Note: the PDK is modified. The flow below ran on IHP SG13G2 with a modified .lib file, in which the cells' delays, pin capacitances and power were randomly rescaled. The results are therefore not those of the original IHP SG13G2. The other PDK files (.lef, .gds, wire RC) are unchanged.

$ cat src/rtl/blackparrot_fpga_host_csr_sequencer_if.sv
// AXI-Lite bundle between the CSR sequencer (master) and the FPGA-host CSR port (slave).
interface blackparrot_fpga_host_csr_sequencer_if #(
    parameter int unsigned ADDR_WIDTH = 64,
    parameter int unsigned DATA_WIDTH = 32
);
    logic [ADDR_WIDTH-1:0]   awaddr;
    logic                    awvalid;
    logic                    awready;
    logic [2:0]              awprot;
    logic [DATA_WIDTH-1:0]   wdata;
    logic                    wvalid;
    logic                    wready;
    logic [DATA_WIDTH/8-1:0] wstrb;
    logic                    bvalid;
    logic                    bready;
    logic [1:0]              bresp;
    logic [ADDR_WIDTH-1:0]   araddr;
    logic                    arvalid;
    logic                    arready;
    logic [2:0]              arprot;
    logic [DATA_WIDTH-1:0]   rdata;
    logic                    rvalid;
    logic                    rready;
    logic [1:0]              rresp;

    modport master (
        output awaddr, awvalid, awprot, wdata, wvalid, wstrb, bready,
        output araddr, arvalid, arprot, rready,
        input  awready, wready, bvalid, bresp, arready, rdata, rvalid, rresp
    );

    modport slave (
        input  awaddr, awvalid, awprot, wdata, wvalid, wstrb, bready,
        input  araddr, arvalid, arprot, rready,
        output awready, wready, bvalid, bresp, arready, rdata, rvalid, rresp
    );
endinterface

$ cat src/rtl/blackparrot_fpga_host_csr_sequencer.sv
// Fabric-side AXI-Lite master sharing the FPGA-host CSR port between the MMIO
// drain (count poll + data reads) and the MMIO response writer.
module blackparrot_fpga_host_csr_sequencer #(
    parameter int unsigned M_AXIL_ADDR_WIDTH = 64,
    parameter int unsigned M_AXIL_DATA_WIDTH = 32,
    parameter int unsigned POLL_INTERVAL_P   = 64,
    parameter logic [63:0] CNT_ADDR_P        = 64'h8,
    parameter logic [63:0] DATA_ADDR_P       = 64'hC,
    parameter logic [63:0] RESP_ADDR_P       = 64'h4
) (
    input  logic                         m_axil_aclk,
    input  logic                         m_axil_aresetn,
    input  logic                         enable_i,
    blackparrot_fpga_host_csr_sequencer_if.master m_axil,
    output logic [M_AXIL_DATA_WIDTH-1:0] rx_data_o,
    output logic                         rx_v_o,
    input  logic                         rx_ready_and_i,
    input  logic [M_AXIL_DATA_WIDTH-1:0] tx_data_i,
    input  logic                         tx_v_i,
    output logic                         tx_ready_and_o,
    output logic                         error_o
);
    localparam int unsigned AW      = M_AXIL_ADDR_WIDTH;
    localparam int unsigned DW      = M_AXIL_DATA_WIDTH;
    localparam int unsigned TIMER_W = $clog2(POLL_INTERVAL_P + 1);

    typedef enum logic [2:0] {
        IDLE, WR_ADDR_DATA, WR_RESP, RD_ADDR, RD_DATA, RX_HOLD
    } state_e;

    state_e               state_q, state_d;
    logic [AW-1:0]        awaddr_q, awaddr_d, araddr_q, araddr_d;
    logic [DW-1:0]        wdata_q, wdata_d;
    logic                 awvalid_q, awvalid_d, wvalid_q, wvalid_d;
    logic                 aw_done_q, aw_done_d, w_done_q, w_done_d;
    logic                 bready_q, bready_d, arvalid_q, arvalid_d, rready_q, rready_d;
    logic                 rd_poll_q, rd_poll_d, last_wr_q, last_wr_d;
    logic [DW-1:0]        remaining_q, remaining_d;
    logic [TIMER_W-1:0]   poll_timer_q, poll_timer_d;
    logic [DW-1:0]        rx_data_q, rx_data_d;
    logic                 rx_v_q, rx_v_d, error_q, error_d;

    logic read_pend, write_pend, grant_wr, grant_rd;
    logic aw_hs, w_hs, rd_err;

    // Round-robin between drain and response writer; last_wr_q tracks the previous grant.
    assign read_pend  = enable_i && !rx_v_q &&
                        ((remaining_q != '0) || (poll_timer_q == '0));
    assign write_pend = enable_i && tx_v_i;
    assign grant_wr   = (state_q == IDLE) && write_pend && (!read_pend || !last_wr_q);
    assign grant_rd   = (state_q == IDLE) && read_pend && !grant_wr;
    assign aw_hs      = awvalid_q && m_axil.awready;
    assign w_hs       = wvalid_q && m_axil.wready;
    assign rd_err     = (m_axil.rresp != 2'b00);

    always_comb begin
        state_d      = state_q;
        awaddr_d     = awaddr_q;
        araddr_d     = araddr_q;
        wdata_d      = wdata_q;
        awvalid_d    = awvalid_q;
        wvalid_d     = wvalid_q;
        aw_done_d    = aw_done_q;
        w_done_d     = w_done_q;
        bready_d     = bready_q;
        arvalid_d    = arvalid_q;
        rready_d     = rready_q;
        rd_poll_d    = rd_poll_q;
        last_wr_d    = last_wr_q;
        remaining_d  = remaining_q;
        poll_timer_d = (poll_timer_q != '0) ? poll_timer_q - TIMER_W'(1) : poll_timer_q;
        rx_data_d    = rx_data_q;
        rx_v_d       = (rx_v_q && rx_ready_and_i) ? 1'b0 : rx_v_q;
        error_d      = error_q;

        unique case (state_q)
            IDLE: begin
                if (grant_wr) begin
                    state_d   = WR_ADDR_DATA;
                    awaddr_d  = AW'(RESP_ADDR_P);
                    wdata_d   = tx_data_i;
                    awvalid_d = 1'b1;
                    wvalid_d  = 1'b1;
                    aw_done_d = 1'b0;
                    w_done_d  = 1'b0;
                    last_wr_d = 1'b1;
                end else if (grant_rd) begin
                    state_d   = RD_ADDR;
                    arvalid_d = 1'b1;
                    rd_poll_d = (remaining_q == '0);
                    araddr_d  = (remaining_q == '0) ? AW'(CNT_ADDR_P) : AW'(DATA_ADDR_P);
                    last_wr_d = 1'b0;
                end
            end
            WR_ADDR_DATA: begin
                if (aw_hs) awvalid_d = 1'b0;
                if (w_hs)  wvalid_d  = 1'b0;
                aw_done_d = aw_done_q || aw_hs;
                w_done_d  = w_done_q || w_hs;
                if (aw_done_d && w_done_d) begin
                    bready_d = 1'b1;
                    state_d  = WR_RESP;
                end
            end
            WR_RESP: begin
                if (m_axil.bvalid) begin
                    bready_d = 1'b0;
                    state_d  = IDLE;
                    if (m_axil.bresp != 2'b00) error_d = 1'b1;
                end
            end
            RD_ADDR: begin
                if (m_axil.arready) begin
                    arvalid_d = 1'b0;
                    rready_d  = 1'b1;
                    state_d   = RD_DATA;
                end
            end
            RD_DATA: begin
                if (m_axil.rvalid) begin
                    rready_d = 1'b0;
                    state_d  = IDLE;
                    if (rd_err) error_d = 1'b1;
                    // A failed poll behaves like an empty buffer; a failed data read drops the word.
                    if (rd_poll_q) begin
                        if (rd_err || (m_axil.rdata == '0)) begin
                            remaining_d  = '0;
                            poll_timer_d = TIMER_W'(POLL_INTERVAL_P);
                        end else begin
                            remaining_d = m_axil.rdata;
                        end
                    end else begin
                        remaining_d = remaining_q - DW'(1);
                        if (!rd_err) begin
                            rx_data_d = m_axil.rdata;
                            rx_v_d    = 1'b1;
                        end
                    end
                end
            end
            default: state_d = IDLE;
        endcase
    end

    always_ff @(posedge m_axil_aclk or negedge m_axil_aresetn) begin
        if (!m_axil_aresetn) begin
            state_q      <= IDLE;
            awaddr_q     <= '0;
            araddr_q     <= '0;
            wdata_q      <= '0;
            awvalid_q    <= 1'b0;
            wvalid_q     <= 1'b0;
            aw_done_q    <= 1'b0;
            w_done_q     <= 1'b0;
            bready_q     <= 1'b0;
            arvalid_q    <= 1'b0;
            rready_q     <= 1'b0;
            rd_poll_q    <= 1'b0;
            last_wr_q    <= 1'b0;
            remaining_q  <= '0;
            poll_timer_q <= '0;
            rx_data_q    <= '0;
            rx_v_q       <= 1'b0;
            error_q      <= 1'b0;
        end else begin
            state_q      <= state_d;
            awaddr_q     <= awaddr_d;
            araddr_q     <= araddr_d;
            wdata_q      <= wdata_d;
            awvalid_q    <= awvalid_d;
            wvalid_q     <= wvalid_d;
            aw_done_q    <= aw_done_d;
            w_done_q     <= w_done_d;
            bready_q     <= bready_d;
            arvalid_q    <= arvalid_d;
            rready_q     <= rready_d;
            rd_poll_q    <= rd_poll_d;
            last_wr_q    <= last_wr_d;
            remaining_q  <= remaining_d;
            poll_timer_q <= poll_timer_d;
            rx_data_q    <= rx_data_d;
            rx_v_q       <= rx_v_d;
            error_q      <= error_d;
        end
    end

    assign m_axil.awaddr  = awaddr_q;
    assign m_axil.awvalid = awvalid_q;
    assign m_axil.awprot  = 3'b000;
    assign m_axil.wdata   = wdata_q;
    assign m_axil.wvalid  = wvalid_q;
    assign m_axil.wstrb   = '1;
    assign m_axil.bready  = bready_q;
    assign m_axil.araddr  = araddr_q;
    assign m_axil.arvalid = arvalid_q;
    assign m_axil.arprot  = 3'b000;
    assign m_axil.rready  = rready_q;

    // Ready pulses in the capture cycle so the tx source sees a true handshake.
    assign tx_ready_and_o = grant_wr;
    assign rx_data_o      = rx_data_q;
    assign rx_v_o         = rx_v_q;
    assign error_o        = error_q;
endmodule
$ cat src/flat_wrapper.sv
// flat-port wrapper written by rule: the top's interface ports become plain ports
module blackparrot_fpga_host_csr_sequencer_flat 
#(
    parameter int unsigned M_AXIL_ADDR_WIDTH = 64,
    parameter int unsigned M_AXIL_DATA_WIDTH = 32,
    parameter int unsigned POLL_INTERVAL_P   = 64,
    parameter logic [63:0] CNT_ADDR_P        = 64'h8,
    parameter logic [63:0] DATA_ADDR_P       = 64'hC,
    parameter logic [63:0] RESP_ADDR_P       = 64'h4
)
  (m_axil_aclk, m_axil_aresetn, enable_i, rx_data_o, rx_v_o, rx_ready_and_i, tx_data_i, tx_v_i, tx_ready_and_o, error_o, m_axil_awaddr, m_axil_awvalid, m_axil_awprot, m_axil_wdata, m_axil_wvalid, m_axil_wstrb, m_axil_bready, m_axil_araddr, m_axil_arvalid, m_axil_arprot, m_axil_rready, m_axil_awready, m_axil_wready, m_axil_bvalid, m_axil_bresp, m_axil_arready, m_axil_rdata, m_axil_rvalid, m_axil_rresp);
  blackparrot_fpga_host_csr_sequencer_if m_axil_i ();
  input  logic m_axil_aclk;
  input  logic m_axil_aresetn;
  input  logic enable_i;
  output logic [M_AXIL_DATA_WIDTH-1:0] rx_data_o;
  output logic rx_v_o;
  input  logic rx_ready_and_i;
  input  logic [M_AXIL_DATA_WIDTH-1:0] tx_data_i;
  input  logic tx_v_i;
  output logic tx_ready_and_o;
  output logic error_o;
  output wire logic [$bits(m_axil_i.awaddr)-1:0] m_axil_awaddr;
  output wire logic [$bits(m_axil_i.awvalid)-1:0] m_axil_awvalid;
  output wire logic [$bits(m_axil_i.awprot)-1:0] m_axil_awprot;
  output wire logic [$bits(m_axil_i.wdata)-1:0] m_axil_wdata;
  output wire logic [$bits(m_axil_i.wvalid)-1:0] m_axil_wvalid;
  output wire logic [$bits(m_axil_i.wstrb)-1:0] m_axil_wstrb;
  output wire logic [$bits(m_axil_i.bready)-1:0] m_axil_bready;
  output wire logic [$bits(m_axil_i.araddr)-1:0] m_axil_araddr;
  output wire logic [$bits(m_axil_i.arvalid)-1:0] m_axil_arvalid;
  output wire logic [$bits(m_axil_i.arprot)-1:0] m_axil_arprot;
  output wire logic [$bits(m_axil_i.rready)-1:0] m_axil_rready;
  input wire logic [$bits(m_axil_i.awready)-1:0] m_axil_awready;
  input wire logic [$bits(m_axil_i.wready)-1:0] m_axil_wready;
  input wire logic [$bits(m_axil_i.bvalid)-1:0] m_axil_bvalid;
  input wire logic [$bits(m_axil_i.bresp)-1:0] m_axil_bresp;
  input wire logic [$bits(m_axil_i.arready)-1:0] m_axil_arready;
  input wire logic [$bits(m_axil_i.rdata)-1:0] m_axil_rdata;
  input wire logic [$bits(m_axil_i.rvalid)-1:0] m_axil_rvalid;
  input wire logic [$bits(m_axil_i.rresp)-1:0] m_axil_rresp;
  assign m_axil_awaddr = m_axil_i.awaddr;
  assign m_axil_awvalid = m_axil_i.awvalid;
  assign m_axil_awprot = m_axil_i.awprot;
  assign m_axil_wdata = m_axil_i.wdata;
  assign m_axil_wvalid = m_axil_i.wvalid;
  assign m_axil_wstrb = m_axil_i.wstrb;
  assign m_axil_bready = m_axil_i.bready;
  assign m_axil_araddr = m_axil_i.araddr;
  assign m_axil_arvalid = m_axil_i.arvalid;
  assign m_axil_arprot = m_axil_i.arprot;
  assign m_axil_rready = m_axil_i.rready;
  assign m_axil_i.awready = m_axil_awready;
  assign m_axil_i.wready = m_axil_wready;
  assign m_axil_i.bvalid = m_axil_bvalid;
  assign m_axil_i.bresp = m_axil_bresp;
  assign m_axil_i.arready = m_axil_arready;
  assign m_axil_i.rdata = m_axil_rdata;
  assign m_axil_i.rvalid = m_axil_rvalid;
  assign m_axil_i.rresp = m_axil_rresp;
  blackparrot_fpga_host_csr_sequencer #(.M_AXIL_ADDR_WIDTH(M_AXIL_ADDR_WIDTH), .M_AXIL_DATA_WIDTH(M_AXIL_DATA_WIDTH), .POLL_INTERVAL_P(POLL_INTERVAL_P), .CNT_ADDR_P(CNT_ADDR_P), .DATA_ADDR_P(DATA_ADDR_P), .RESP_ADDR_P(RESP_ADDR_P)) u_core (.m_axil_aclk(m_axil_aclk), .m_axil_aresetn(m_axil_aresetn), .enable_i(enable_i), .m_axil(m_axil_i), .rx_data_o(rx_data_o), .rx_v_o(rx_v_o), .rx_ready_and_i(rx_ready_and_i), .tx_data_i(tx_data_i), .tx_v_i(tx_v_i), .tx_ready_and_o(tx_ready_and_o), .error_o(error_o));
endmodule
$ cat config.mk
export PLATFORM = ihp-sg13g2
export DESIGN_NAME = blackparrot_fpga_host_csr_sequencer_flat
export DESIGN_NICKNAME = d
export VERILOG_FILES = /design/src/rtl/blackparrot_fpga_host_csr_sequencer_if.sv /design/src/rtl/blackparrot_fpga_host_csr_sequencer.sv /design/src/flat_wrapper.sv
export SDC_FILE = /design/constraint.sdc
export NUM_CORES = 1
export LEC_CHECK = 0
export BUFFER_PORTS_ARGS = -buffer_cell sg13g2_buf_4
export CORE_MARGIN = 17
export CORE_UTILIZATION = 40
export DETAILED_ROUTE_END_ITERATION = 10
export LIB_FILES = /design/modified/sg13g2_stdcell_typ_1p20V_25C.lib
export PLACE_DENSITY = 0.68
export SYNTH_ARGS = -nofsm -noshare
export SYNTH_HDL_FRONTEND = slang
export SYNTH_SLANG_ARGS = --single-unit
$ cat constraint.sdc
create_clock -name m_axil_aclk -period 2.8 [get_ports m_axil_aclk]
set_input_delay 0.56 -clock m_axil_aclk [delete_from_list [all_inputs] [get_ports m_axil_aclk]]
set_output_delay 0.56 -clock m_axil_aclk [all_outputs]
set_load 0.01 [all_outputs]
$ cat ihp-sg13g2_excerpts/config.mk
# Excerpt of ihp-sg13g2/config.mk
# The design's config.mk overrides what is set with ?=.
export DONT_USE_CELLS += \
sg13g2_lgcp_1 \
sg13g2_sighold \
sg13g2_slgcp_1 \
sg13g2_dfrbp_2
export MIN_ROUTING_LAYER    ?= Metal2
export MAX_ROUTING_LAYER    ?= Metal5
$ cat ihp-sg13g2_excerpts/tech.lef
# Excerpt of ihp-sg13g2/lef/sg13g2_tech.lef
LAYER Metal2
  TYPE ROUTING ;
  DIRECTION VERTICAL ;
  PITCH 0.48 ;
  WIDTH 0.20 ;
END Metal2
LAYER Metal3
  TYPE ROUTING ;
  DIRECTION HORIZONTAL ;
  PITCH 0.42 ;
  WIDTH 0.20 ;
END Metal3
LAYER Metal4
  TYPE ROUTING ;
  DIRECTION VERTICAL ;
  PITCH 0.48 ;
  WIDTH 0.20 ;
END Metal4
LAYER Metal5
  TYPE ROUTING ;
  DIRECTION HORIZONTAL ;
  PITCH 0.42 ;
  WIDTH 0.20 ;
END Metal5
# Excerpt of ihp-sg13g2/lef/sg13g2_stdcell.lef
SITE CoreSite
  CLASS CORE ;
  SIZE 0.48 BY 3.78 ;
END CoreSite
$ cat ihp-sg13g2_excerpts/setRC.tcl
# Excerpt of ihp-sg13g2/setRC.tcl
# kohm/um and pF/um, for estimates until the routed wires are extracted.
set_layer_rc -layer Metal2 -resistance 2.53519E-03 -capacitance 1.69121E-04
set_layer_rc -layer Metal3 -resistance 1.54329E-03 -capacitance 1.82832E-04
set_layer_rc -layer Metal4 -resistance 6.31424E-04 -capacitance 1.66454E-04
set_layer_rc -layer Metal5 -resistance 6.84051E-04 -capacitance 8.57431E-05
set_wire_rc -signal -resistance 2.07259E-03 -capacitance 1.73072E-04
set_wire_rc -clock -resistance 2.48603E-03 -capacitance 1.44812E-04
$ cat ihp-sg13g2_excerpts/modified/cells.lib
/* modified .lib: these are not the original PDK's values */
/* An excerpt, not the whole library; the values are the modified ones that the flow read. Cells:
   for some kinds of gate, the type with the most total area after synthesis. It also covers part of
   the worst setup path after synthesis. Delay tables are given for some arcs of that path, cut to
   the rows and columns near its slews and loads. The other tables are samples, cut to their first
   index points. Other cells, attributes and tables are omitted. */
/* /design/modified/sg13g2_stdcell_typ_1p20V_25C.lib (modified) */
library (sg13g2_stdcell_typ_1p20V_25C) {
  delay_model : table_lookup;
  capacitive_load_unit (1,pf);
  leakage_power_unit : "1pW";
  time_unit : "1ns";
  voltage_unit : "1V";
  nom_voltage : 1.2;
  power_lut_template (POWER_7x7ds1) {
    variable_1 : input_transition_time;
    variable_2 : total_output_net_capacitance;
  }
  lu_table_template (TIMING_DELAY_7x7ds1) {
    variable_1 : input_net_transition;
    variable_2 : total_output_net_capacitance;
  }
  power_lut_template (passive_POWER_7x1ds1) {
    variable_1 : input_transition_time;
  }
  cell (sg13g2_a21oi_1) {
    area : 9.072;
    cell_leakage_power : 104.174;
    pin (Y) {
      direction : "output";
      function : "!((A1*A2)+B1)";
      max_capacitance : 0.3;
      timing () {
        related_pin : "A1";
        timing_sense : negative_unate;
        timing_type : combinational;
        cell_rise (TIMING_DELAY_7x7ds1) {
          index_1 ("0.0186, 0.0966, 0.174");
          index_2 ("0.001, 0.0234, 0.039");
          values ( \
            "0.0440956, 0.167981, 0.252612", \
            "0.0682889, 0.198492, 0.283522", \
            "0.0815324, 0.224145, 0.310256" \
          );
        }
      }
    }
    pin (A1) {
      direction : "input";
      capacitance : 0.0029235;
    }
    pin (A2) {
      direction : "input";
      capacitance : 0.00295801;
    }
    pin (B1) {
      direction : "input";
      capacitance : 0.00279194;
    }
  }
  cell (sg13g2_and2_1) {
    area : 9.072;
    cell_leakage_power : 165.132;
    pin (X) {
      direction : "output";
      function : "(A*B)";
      max_capacitance : 0.3;
      timing () {
        related_pin : "A";
        timing_sense : positive_unate;
        timing_type : combinational;
        cell_rise (TIMING_DELAY_7x7ds1) {
          index_1 ("0.0186, 0.0966, 0.174");
          index_2 ("0.001, 0.0234, 0.039");
          values ( \
            "0.0576788, 0.117521, 0.155543", \
            "0.0856839, 0.146373, 0.184329", \
            "0.104062, 0.16547, 0.203622" \
          );
        }
      }
    }
    pin (A) {
      direction : "input";
      capacitance : 0.00274596;
    }
    pin (B) {
      direction : "input";
      capacitance : 0.00273901;
    }
  }
  cell (sg13g2_buf_1) {
    area : 7.2576;
    cell_leakage_power : 179.817;
    pin (X) {
      direction : "output";
      function : "A";
      max_capacitance : 0.3;
      internal_power () {
        related_pin : "A";
        rise_power (POWER_7x7ds1) {
          index_1 ("0.0186, 0.0966, 0.174");
          index_2 ("0.001, 0.0234, 0.039");
          values ( \
            "0.00605729, 0.00649189, 0.00648072", \
            "0.00576963, 0.00612586, 0.00620726", \
            "0.0058099, 0.00607122, 0.00608036" \
          );
        }
      }
    }
    pin (A) {
      direction : "input";
      capacitance : 0.0024671;
    }
  }
  cell (sg13g2_buf_4) {
    area : 14.5152;
    pin (X) {
      direction : "output";
      function : "A";
      max_capacitance : 1.2;
      timing () {
        related_pin : "A";
        timing_sense : positive_unate;
        timing_type : combinational;
        cell_rise (TIMING_DELAY_7x7ds1) {
          index_1 ("0.0966, 0.174, 0.3294");
          index_2 ("0.001, 0.0936");
          values ( \
            "0.126069, 0.212076", \
            "0.159117, 0.247894", \
            "0.208338, 0.303125" \
          );
        }
      }
    }
    pin (A) {
      direction : "input";
      capacitance : 0.00403534;
    }
  }
  cell (sg13g2_dfrbpq_1) {
    area : 48.9888;
    cell_leakage_power : 995.506;
    pin (Q) {
      direction : "output";
      function : "IQ";
      max_capacitance : 0.3;
      timing () {
        related_pin : "CLK";
        timing_sense : non_unate;
        timing_type : rising_edge;
        cell_fall (TIMING_DELAY_7x7ds1) {
          index_1 ("0.0186, 0.0966");
          index_2 ("0.001, 0.0234");
          values ( \
            "0.141942, 0.192389", \
            "0.176542, 0.227105" \
          );
        }
      }
    }
    pin (CLK) {
      direction : "input";
      capacitance : 0.00321283;
      internal_power () {
        rise_power (passive_POWER_7x1ds1) {
          index_1 ("0.0186, 0.0966, 0.174");
          values ( \
            "0.0101631, 0.00980766, 0.00983195" \
          );
        }
      }
    }
    pin (D) {
      direction : "input";
      capacitance : 0.00164676;
    }
    pin (RESET_B) {
      direction : "input";
      capacitance : 0.00590053;
    }
    ff (IQ,IQN) {
      clear : "RESET_B'";
      clocked_on : "CLK";
      next_state : "D";
    }
  }
  cell (sg13g2_inv_1) {
    area : 5.4432;
    cell_leakage_power : 83.7943;
    pin (Y) {
      direction : "output";
      function : "!(A)";
      max_capacitance : 0.3;
      timing () {
        related_pin : "A";
        timing_sense : negative_unate;
        timing_type : combinational;
        cell_rise (TIMING_DELAY_7x7ds1) {
          index_1 ("0.0186, 0.0966");
          index_2 ("0.001, 0.0234");
          values ( \
            "0.0271454, 0.112064", \
            "0.0525801, 0.16814" \
          );
        }
      }
    }
    pin (A) {
      direction : "input";
      capacitance : 0.00389973;
    }
  }
  cell (sg13g2_mux2_1) {
    area : 18.144;
    cell_leakage_power : 431.093;
    pin (X) {
      direction : "output";
      function : "(!S*A0)+(S*A1)";
      max_capacitance : 0.3;
      timing () {
        related_pin : "A0";
        timing_sense : positive_unate;
        timing_type : combinational;
        cell_rise (TIMING_DELAY_7x7ds1) {
          index_1 ("0.0186, 0.0966");
          index_2 ("0.001, 0.0234, 0.039");
          values ( \
            "0.100314, 0.189982, 0.246345", \
            "0.145406, 0.235497, 0.291982" \
          );
        }
      }
      internal_power () {
        related_pin : "S";
        rise_power (POWER_7x7ds1) {
          index_1 ("0.0186, 0.0966, 0.174");
          index_2 ("0.001, 0.0234, 0.039");
          values ( \
            "0.0122536, 0.0127674, 0.0128046", \
            "0.0121303, 0.0126181, 0.0126969", \
            "0.0120882, 0.0124804, 0.0125635" \
          );
        }
      }
    }
    pin (A0) {
      direction : "input";
      capacitance : 0.00269713;
    }
    pin (A1) {
      direction : "input";
      capacitance : 0.00279807;
    }
    pin (S) {
      direction : "input";
      capacitance : 0.0048988;
    }
  }
  cell (sg13g2_nand3_1) {
    area : 9.072;
    cell_leakage_power : 88.9285;
    pin (Y) {
      direction : "output";
      function : "!(A*B*C)";
      max_capacitance : 0.3;
    }
    pin (A) {
      direction : "input";
      capacitance : 0.00414687;
    }
    pin (B) {
      direction : "input";
      capacitance : 0.00433367;
    }
    pin (C) {
      direction : "input";
      capacitance : 0.00429;
    }
  }
  cell (sg13g2_nand4_1) {
    area : 10.8864;
    pin (Y) {
      direction : "output";
      function : "!(A*B*C*D)";
      max_capacitance : 0.3;
      timing () {
        related_pin : "B";
        timing_sense : negative_unate;
        timing_type : combinational;
        cell_fall (TIMING_DELAY_7x7ds1) {
          index_1 ("0.3294, 0.6408");
          index_2 ("0.001, 0.0234");
          values ( \
            "0.13506, 0.348487", \
            "0.170668, 0.435566" \
          );
        }
      }
    }
    pin (A) {
      direction : "input";
      capacitance : 0.00413428;
    }
    pin (B) {
      direction : "input";
      capacitance : 0.00433489;
    }
    pin (C) {
      direction : "input";
      capacitance : 0.00436186;
    }
    pin (D) {
      direction : "input";
      capacitance : 0.00431905;
    }
  }
  cell (sg13g2_nor4_1) {
    area : 10.8864;
    cell_leakage_power : 151.638;
    pin (Y) {
      direction : "output";
      function : "!(A+B+C+D)";
      max_capacitance : 0.3;
    }
    pin (A) {
      direction : "input";
      capacitance : 0.00298675;
    }
    pin (B) {
      direction : "input";
      capacitance : 0.003003;
    }
    pin (C) {
      direction : "input";
      capacitance : 0.00297233;
    }
    pin (D) {
      direction : "input";
      capacitance : 0.00283259;
    }
  }
  cell (sg13g2_nor4_2) {
    area : 21.7728;
    pin (Y) {
      direction : "output";
      function : "!(A+B+C+D)";
      max_capacitance : 0.6;
      timing () {
        related_pin : "D";
        timing_sense : negative_unate;
        timing_type : combinational;
        cell_rise (TIMING_DELAY_7x7ds1) {
          index_1 ("0.0186, 0.0966");
          index_2 ("0.001, 0.0468");
          values ( \
            "0.0697378, 0.380704", \
            "0.0969217, 0.409395" \
          );
        }
      }
    }
    pin (A) {
      direction : "input";
      capacitance : 0.00575888;
    }
    pin (B) {
      direction : "input";
      capacitance : 0.00571716;
    }
    pin (C) {
      direction : "input";
      capacitance : 0.00567206;
    }
    pin (D) {
      direction : "input";
      capacitance : 0.00553397;
    }
  }
  cell (sg13g2_o21ai_1) {
    area : 9.072;
    cell_leakage_power : 136.771;
    pin (Y) {
      direction : "output";
      function : "!((A1+A2)*B1)";
      max_capacitance : 0.3;
      timing () {
        related_pin : "A2";
        timing_sense : negative_unate;
        timing_type : combinational;
        cell_rise (TIMING_DELAY_7x7ds1) {
          index_1 ("0.0966, 0.174, 0.3294");
          index_2 ("0.001, 0.0234, 0.039");
          values ( \
            "0.115146, 0.33011, 0.471228", \
            "0.14219, 0.375701, 0.517394", \
            "0.181207, 0.460455, 0.610497" \
          );
        }
      }
    }
    pin (A1) {
      direction : "input";
      capacitance : 0.00354013;
    }
    pin (A2) {
      direction : "input";
      capacitance : 0.00350763;
    }
    pin (B1) {
      direction : "input";
      capacitance : 0.00337011;
    }
  }
  cell (sg13g2_or2_1) {
    area : 9.072;
    cell_leakage_power : 229.79;
    pin (X) {
      direction : "output";
      function : "(A+B)";
      max_capacitance : 0.3;
    }
    pin (A) {
      direction : "input";
      capacitance : 0.00278969;
    }
    pin (B) {
      direction : "input";
      capacitance : 0.00259575;
    }
  }
  cell (sg13g2_or4_1) {
    area : 14.5152;
    pin (X) {
      direction : "output";
      function : "(A+B+C+D)";
      max_capacitance : 0.3;
      timing () {
        related_pin : "C";
        timing_sense : positive_unate;
        timing_type : combinational;
        cell_fall (TIMING_DELAY_7x7ds1) {
          index_1 ("0.0186, 0.0966");
          index_2 ("0.001, 0.0234, 0.039");
          values ( \
            "0.234396, 0.356557, 0.415488", \
            "0.27053, 0.393592, 0.452283" \
          );
        }
      }
    }
    pin (A) {
      direction : "input";
      capacitance : 0.00292427;
    }
    pin (B) {
      direction : "input";
      capacitance : 0.00282178;
    }
    pin (C) {
      direction : "input";
      capacitance : 0.00278476;
    }
    pin (D) {
      direction : "input";
      capacitance : 0.00269199;
    }
  }
  cell (sg13g2_tiehi) {
    area : 7.2576;
    cell_leakage_power : 97.551;
    pin (L_HI) {
      direction : "output";
      function : "1";
    }
  }
  cell (sg13g2_xnor2_1) {
    area : 14.5152;
    cell_leakage_power : 216.191;
    pin (Y) {
      direction : "output";
      function : "!(A^B)";
      max_capacitance : 0.3;
      timing () {
        related_pin : "A";
        timing_sense : non_unate;
        timing_type : combinational;
        cell_rise (TIMING_DELAY_7x7ds1) {
          index_1 ("0.0186, 0.0966, 0.174");
          index_2 ("0.001, 0.0234, 0.039");
          values ( \
            "0.0739787, 0.253524, 0.375832", \
            "0.111435, 0.297273, 0.420075", \
            "0.134704, 0.335059, 0.458922" \
          );
        }
      }
    }
    pin (A) {
      direction : "input";
      capacitance : 0.00747698;
    }
    pin (B) {
      direction : "input";
      capacitance : 0.00676745;
    }
  }
}
The following results are with the modified .lib, not the original.
# Use of the excerpt's cells after synthesis
# synth_cell_usage
cell_type	n	total_area_um2
dfrbpq_1	120	5878.7
buf_1	167	1212.0
mux2_1	57	1034.2
nand3_1	59	535.2
o21ai_1	57	517.1
nor4_1	18	196.0
nand4_1	17	185.1
a21oi_1	20	181.4
inv_1	27	147.0
or2_1	13	117.9
and2_1	8	72.6
or4_1	2	29.0
nor4_2	1	21.8
buf_4	1	14.5
xnor2_1	1	14.5
tiehi	1	7.3
types not in the excerpt (17)	132	1260.6
all cells	701	11424.8

# Worst setup path after synthesis, arc by arc
# OpenSTA, ideal clock, no wires.
# synth_path_start
path_type	reg-to-output
launch_clock_arrival_ns	0.0000
# synth_path_arcs
cell_type	arc	edges	input_transition_ns	fanout	output_load_pF	arc_delay_ns
dfrbpq_1	CLK->Q	rise->fall	0.0000	6	0.0202	0.1769
or4_1	C->X	fall->fall	0.0640	3	0.0110	0.3103
nor4_2	D->Y	fall->rise	0.0954	7	0.0288	0.2862
nand4_1	B->Y	rise->fall	0.3362	1	0.0033	0.1580
o21ai_1	A2->Y	fall->rise	0.1096	2	0.0071	0.1792
buf_4	A->X	rise->rise	0.1529	10	0.0585	0.2048
buf_8	A->X	rise->rise	0.0866	10	0.0442	0.1187
# synth_capture
arrival_ns	1.4340
required_ns	2.2400
setup_slack_ns	0.8060

The following results are with the modified .lib, not the original.
==> results.cfg <==
[outcome]
outcome = finished with violations
violations = fanout limit

[worst_hold_path]
whs_endpoint = u_core.rx_data_o[5]
hp-start = u_core.rx_data_o[5]
hold_path_class = reg -> reg
holdPathStages = 2

[die]
tap_cells = 0
core-area_sq_mm = 0.02802
row_count = 44
die_x_um = 203.0
die_area_sq_mm = 0.04121
die_h_um = 203.0
io_pins = 288
initial_core_util_pct = 40.77

[cells_and_area]
fill_cells = 1534
multi_input_area_sq_mm = 0.004084
regArea_sq_mm = 0.005879
finalNetCount = 1006
drive_above_1_share_pct = 22.59
diodes = 0
area_delta_synth_final_pct = 34.11
stdcell_count = 934

[sta]
slew_violations = 0
fin_tns_setup_ns = 0
setup_viol = 0
worstMarginPinSlew_ns = 0.7942
hold_slack_ns = 0.2849
finalHoldViolations = 0
min_period_ns = 2.330
max_slew_margin_pct = 68.33
drv_fanout = 1
fin_skew_ns = 0.006702
period_share_pct = 83.21
rsz0062_at_grt = no
max_freq_mhz = 429.2

[synth]
synth_cell_types = 33
synth_common_cells = buf_1 (167), dfrbpq_1 (120), nand3_1 (59)
synth.cell_area_sq_mm = 0.01143
yosys.cell_count.top_type = buf_1
synthTopCellsByArea = dfrbpq_1 (51%), buf_1 (11%), mux2_1 (9.1%)
yosys.area.top_type = dfrbpq_1
ys_ff_latch = 120
ys.flop_type = dfrbpq_1
synth_top_area_share_pct = 51.46
ys_warn_count = 1
synth_cells = 701
ys_seq_area_share_pct = 51.46
syn_area_per_cell_sq_um = 16.30

[power]
vdd_ir_drop_max_uv = 5130
power-per-cell-area_mw_per_mm2 = 476.1
power_frac_clock_pct = 34.9
seqPwrFrac_pct = 42.4
switching_share_pct = 22.81
p_leak_nw = 1521
power_mw = 7.295
p_int_mw = 5.629
p_sw_mw = 1.664
p_comb_share_pct = 22.8

[place]
dpl.cell_count = 877
dp_hpwl_um = 21430
place.gp.congestion = 0.5967
io_buffers = 152

[worst_setup_path]
crit_fanout = 8
worst_setup_path_start_kind = flop
worst_ep_required_time_ns = 2.24
endpoint_kind = primary output
worstSetupPathType = reg -> out
cp.arrival_ns = 1.77
regToRegSetupSlack_ns = 0.56
r2r-start = u_core.remaining_q[0]
r2r-end = u_core.m_axil.wdata[12]
rr_worst_depth = 8

[global_routing]
grt_usage_pct = 8.524
antenna_found_initial = 0
grt_pass1_wl_um = 39840
grt.overflow.total = 0
grt_max_degree = 17
grt_pass1_vias = 5707

[routing]
viasPerCell = 5.618
vias = 5247
drt_wl_total_um = 26790
drc_errors = 0
ant_nets = 0
wl_per_cell_um = 28.69
first_iter_violations = 252
drtPass1Iterations = 4

[clocking]
root_buffer = buf_8
clkLatencyLatePin_ns = 0.43
cts_buffers = 49
cts_tree = done
cts.path.max_buffers = 3
cts-resized-gates = 0
path_clk_slew_ns = 0.03
postCtsHoldBufs = 0
postCtsSetupBuffers = 0
clock-sinks = 120
htreeDepth = 5

[flow_run]
drv_cap = 0
-- layout make-up --
| cell class | instances | area share (%) |
|---|---|---|
| sequential | 120 | 38.37 |
| multi-input combinational | 379 | 26.65 |
| timing repair buffer | 216 | 17.53 |
| clock buffer | 49 | 9.816 |
| tie | 135 | 6.394 |
| inverter | 27 | 0.9591 |
| clock inverter | 8 | 0.2842 |
-- power by group through the flow --
| stage | clock (mW) | sequential, mW | combinational, mW |
|---|---|---|---|
| after global placement | 0 | 3.10 | 1.64 |
| after detailed placement | 0 | 3.11 | 1.66 |
| final | 2.54 | 3.09 | 1.66 |
| after floorplan | 0 | 3.12 | 0.809 |
| after global routing | 2.65 | 3.14 | 1.79 |
| after CTS | 2.56 | 3.10 | 1.67 |
-- through the flow --
| step | util, % | worst slack (ns) | cell area (sq um) |
|---|---|---|---|
| 5_1_grt | 54.68 | 0.2752 | 15320 |
| 6_report | 54.68 | 0.4702 | 15320 |
| 3_3_place_gp | 49.16 | 0.4681 | 13770 |
| 2_1_floorplan | - | 0.8060 | 12390 |
| 4_1_cts | 54.68 | 0.4006 | 15320 |
| 3_5_place_dp | 49.16 | 0.4105 | 13770 |
-- worst max-delay path by stage --
stage / start / to / slack (ns) / depth (start not counted)
final: u_core.remaining_q[0] / tx_ready_and_o / 0.47 / 5
after global routing: u_core.remaining_q[1] / tx_ready_and_o / 0.28 / 5
after CTS: u_core.remaining_q[0] / tx_ready_and_o / 0.40 / 5
after detailed placement: enable_i / u_core.m_axil.wdata[16] / 0.41 / 9
after global placement: enable_i / u_core.m_axil.wdata[11] / 0.47 / 9
after floorplan: u_core.remaining_q[25] / tx_ready_and_o / 0.81 / 6
-- registers in the layout, indices dropped and copies added (netlist names), 2 cells and up --
register,flops
u_core.remaining_q,32
u_core.m_axil.wdata,32
u_core.state_q,3
u_core.m_axil.araddr,2
u_core.poll_timer_q,7
u_core.rx_data_o,32
-- cell usage in the layout, fill, tap and decap left out, types with 2 or more instances in the layout --
cell type	synthesis	layout
a21o_1	5	5
a21oi_1	20	20
a221oi_1	2	2
a22oi_1	12	12
and2_1	8	8
and3_1	4	4
and4_1	4	4
buf_1	167	56
buf_16	0	16
buf_2	3	8
buf_4	1	152
buf_8	2	33
dfrbpq_1	120	120
inv_1	27	35
mux2_1	57	57
nand2_1	32	32
nand2b_1	9	9
nand3_1	59	59
nand3b_1	4	4
nand4_1	17	17
nor2_1	23	23
nor2b_1	8	8
nor3_1	15	15
nor4_1	18	18
o21ai_1	57	57
or2_1	13	13
or3_1	6	6
or4_1	2	2
tiehi	1	4
tielo	1	131
-- metal layers --
| layer | vias up | GRT usage (%) | wire length (um) |
|---|---|---|---|
| Metal1 | 2717 | - | - |
| Metal3 | 107 | 14.39 | 12630 |
| Metal2 | 2423 | 20.08 | 13530 |
| Metal5 | - | 0 | 0 |
| Metal4 | 0 | 0.2591 | 635 |
-- worst max-delay path: stages, from the launching register on --
cell and delay [ns]:
dfrbpq_1 0.18, nor3_1 0.29, and4_1 0.30, nand3_1 0.16
o21ai_1 0.23, buf_4 0.18
-- cells by family after synthesis --
| kind of cell | synth area share, % |
|---|---|
| compound gates | 8.064 |
| xor+xnor | 0.2541 |
| buf+inv | 12.67 |
| flops | 51.46 |
| mux | 9.052 |
| other cells | 0.1270 |
| simple gates | 18.37 |
Note: power is estimated with default switching activity, not from simulation.
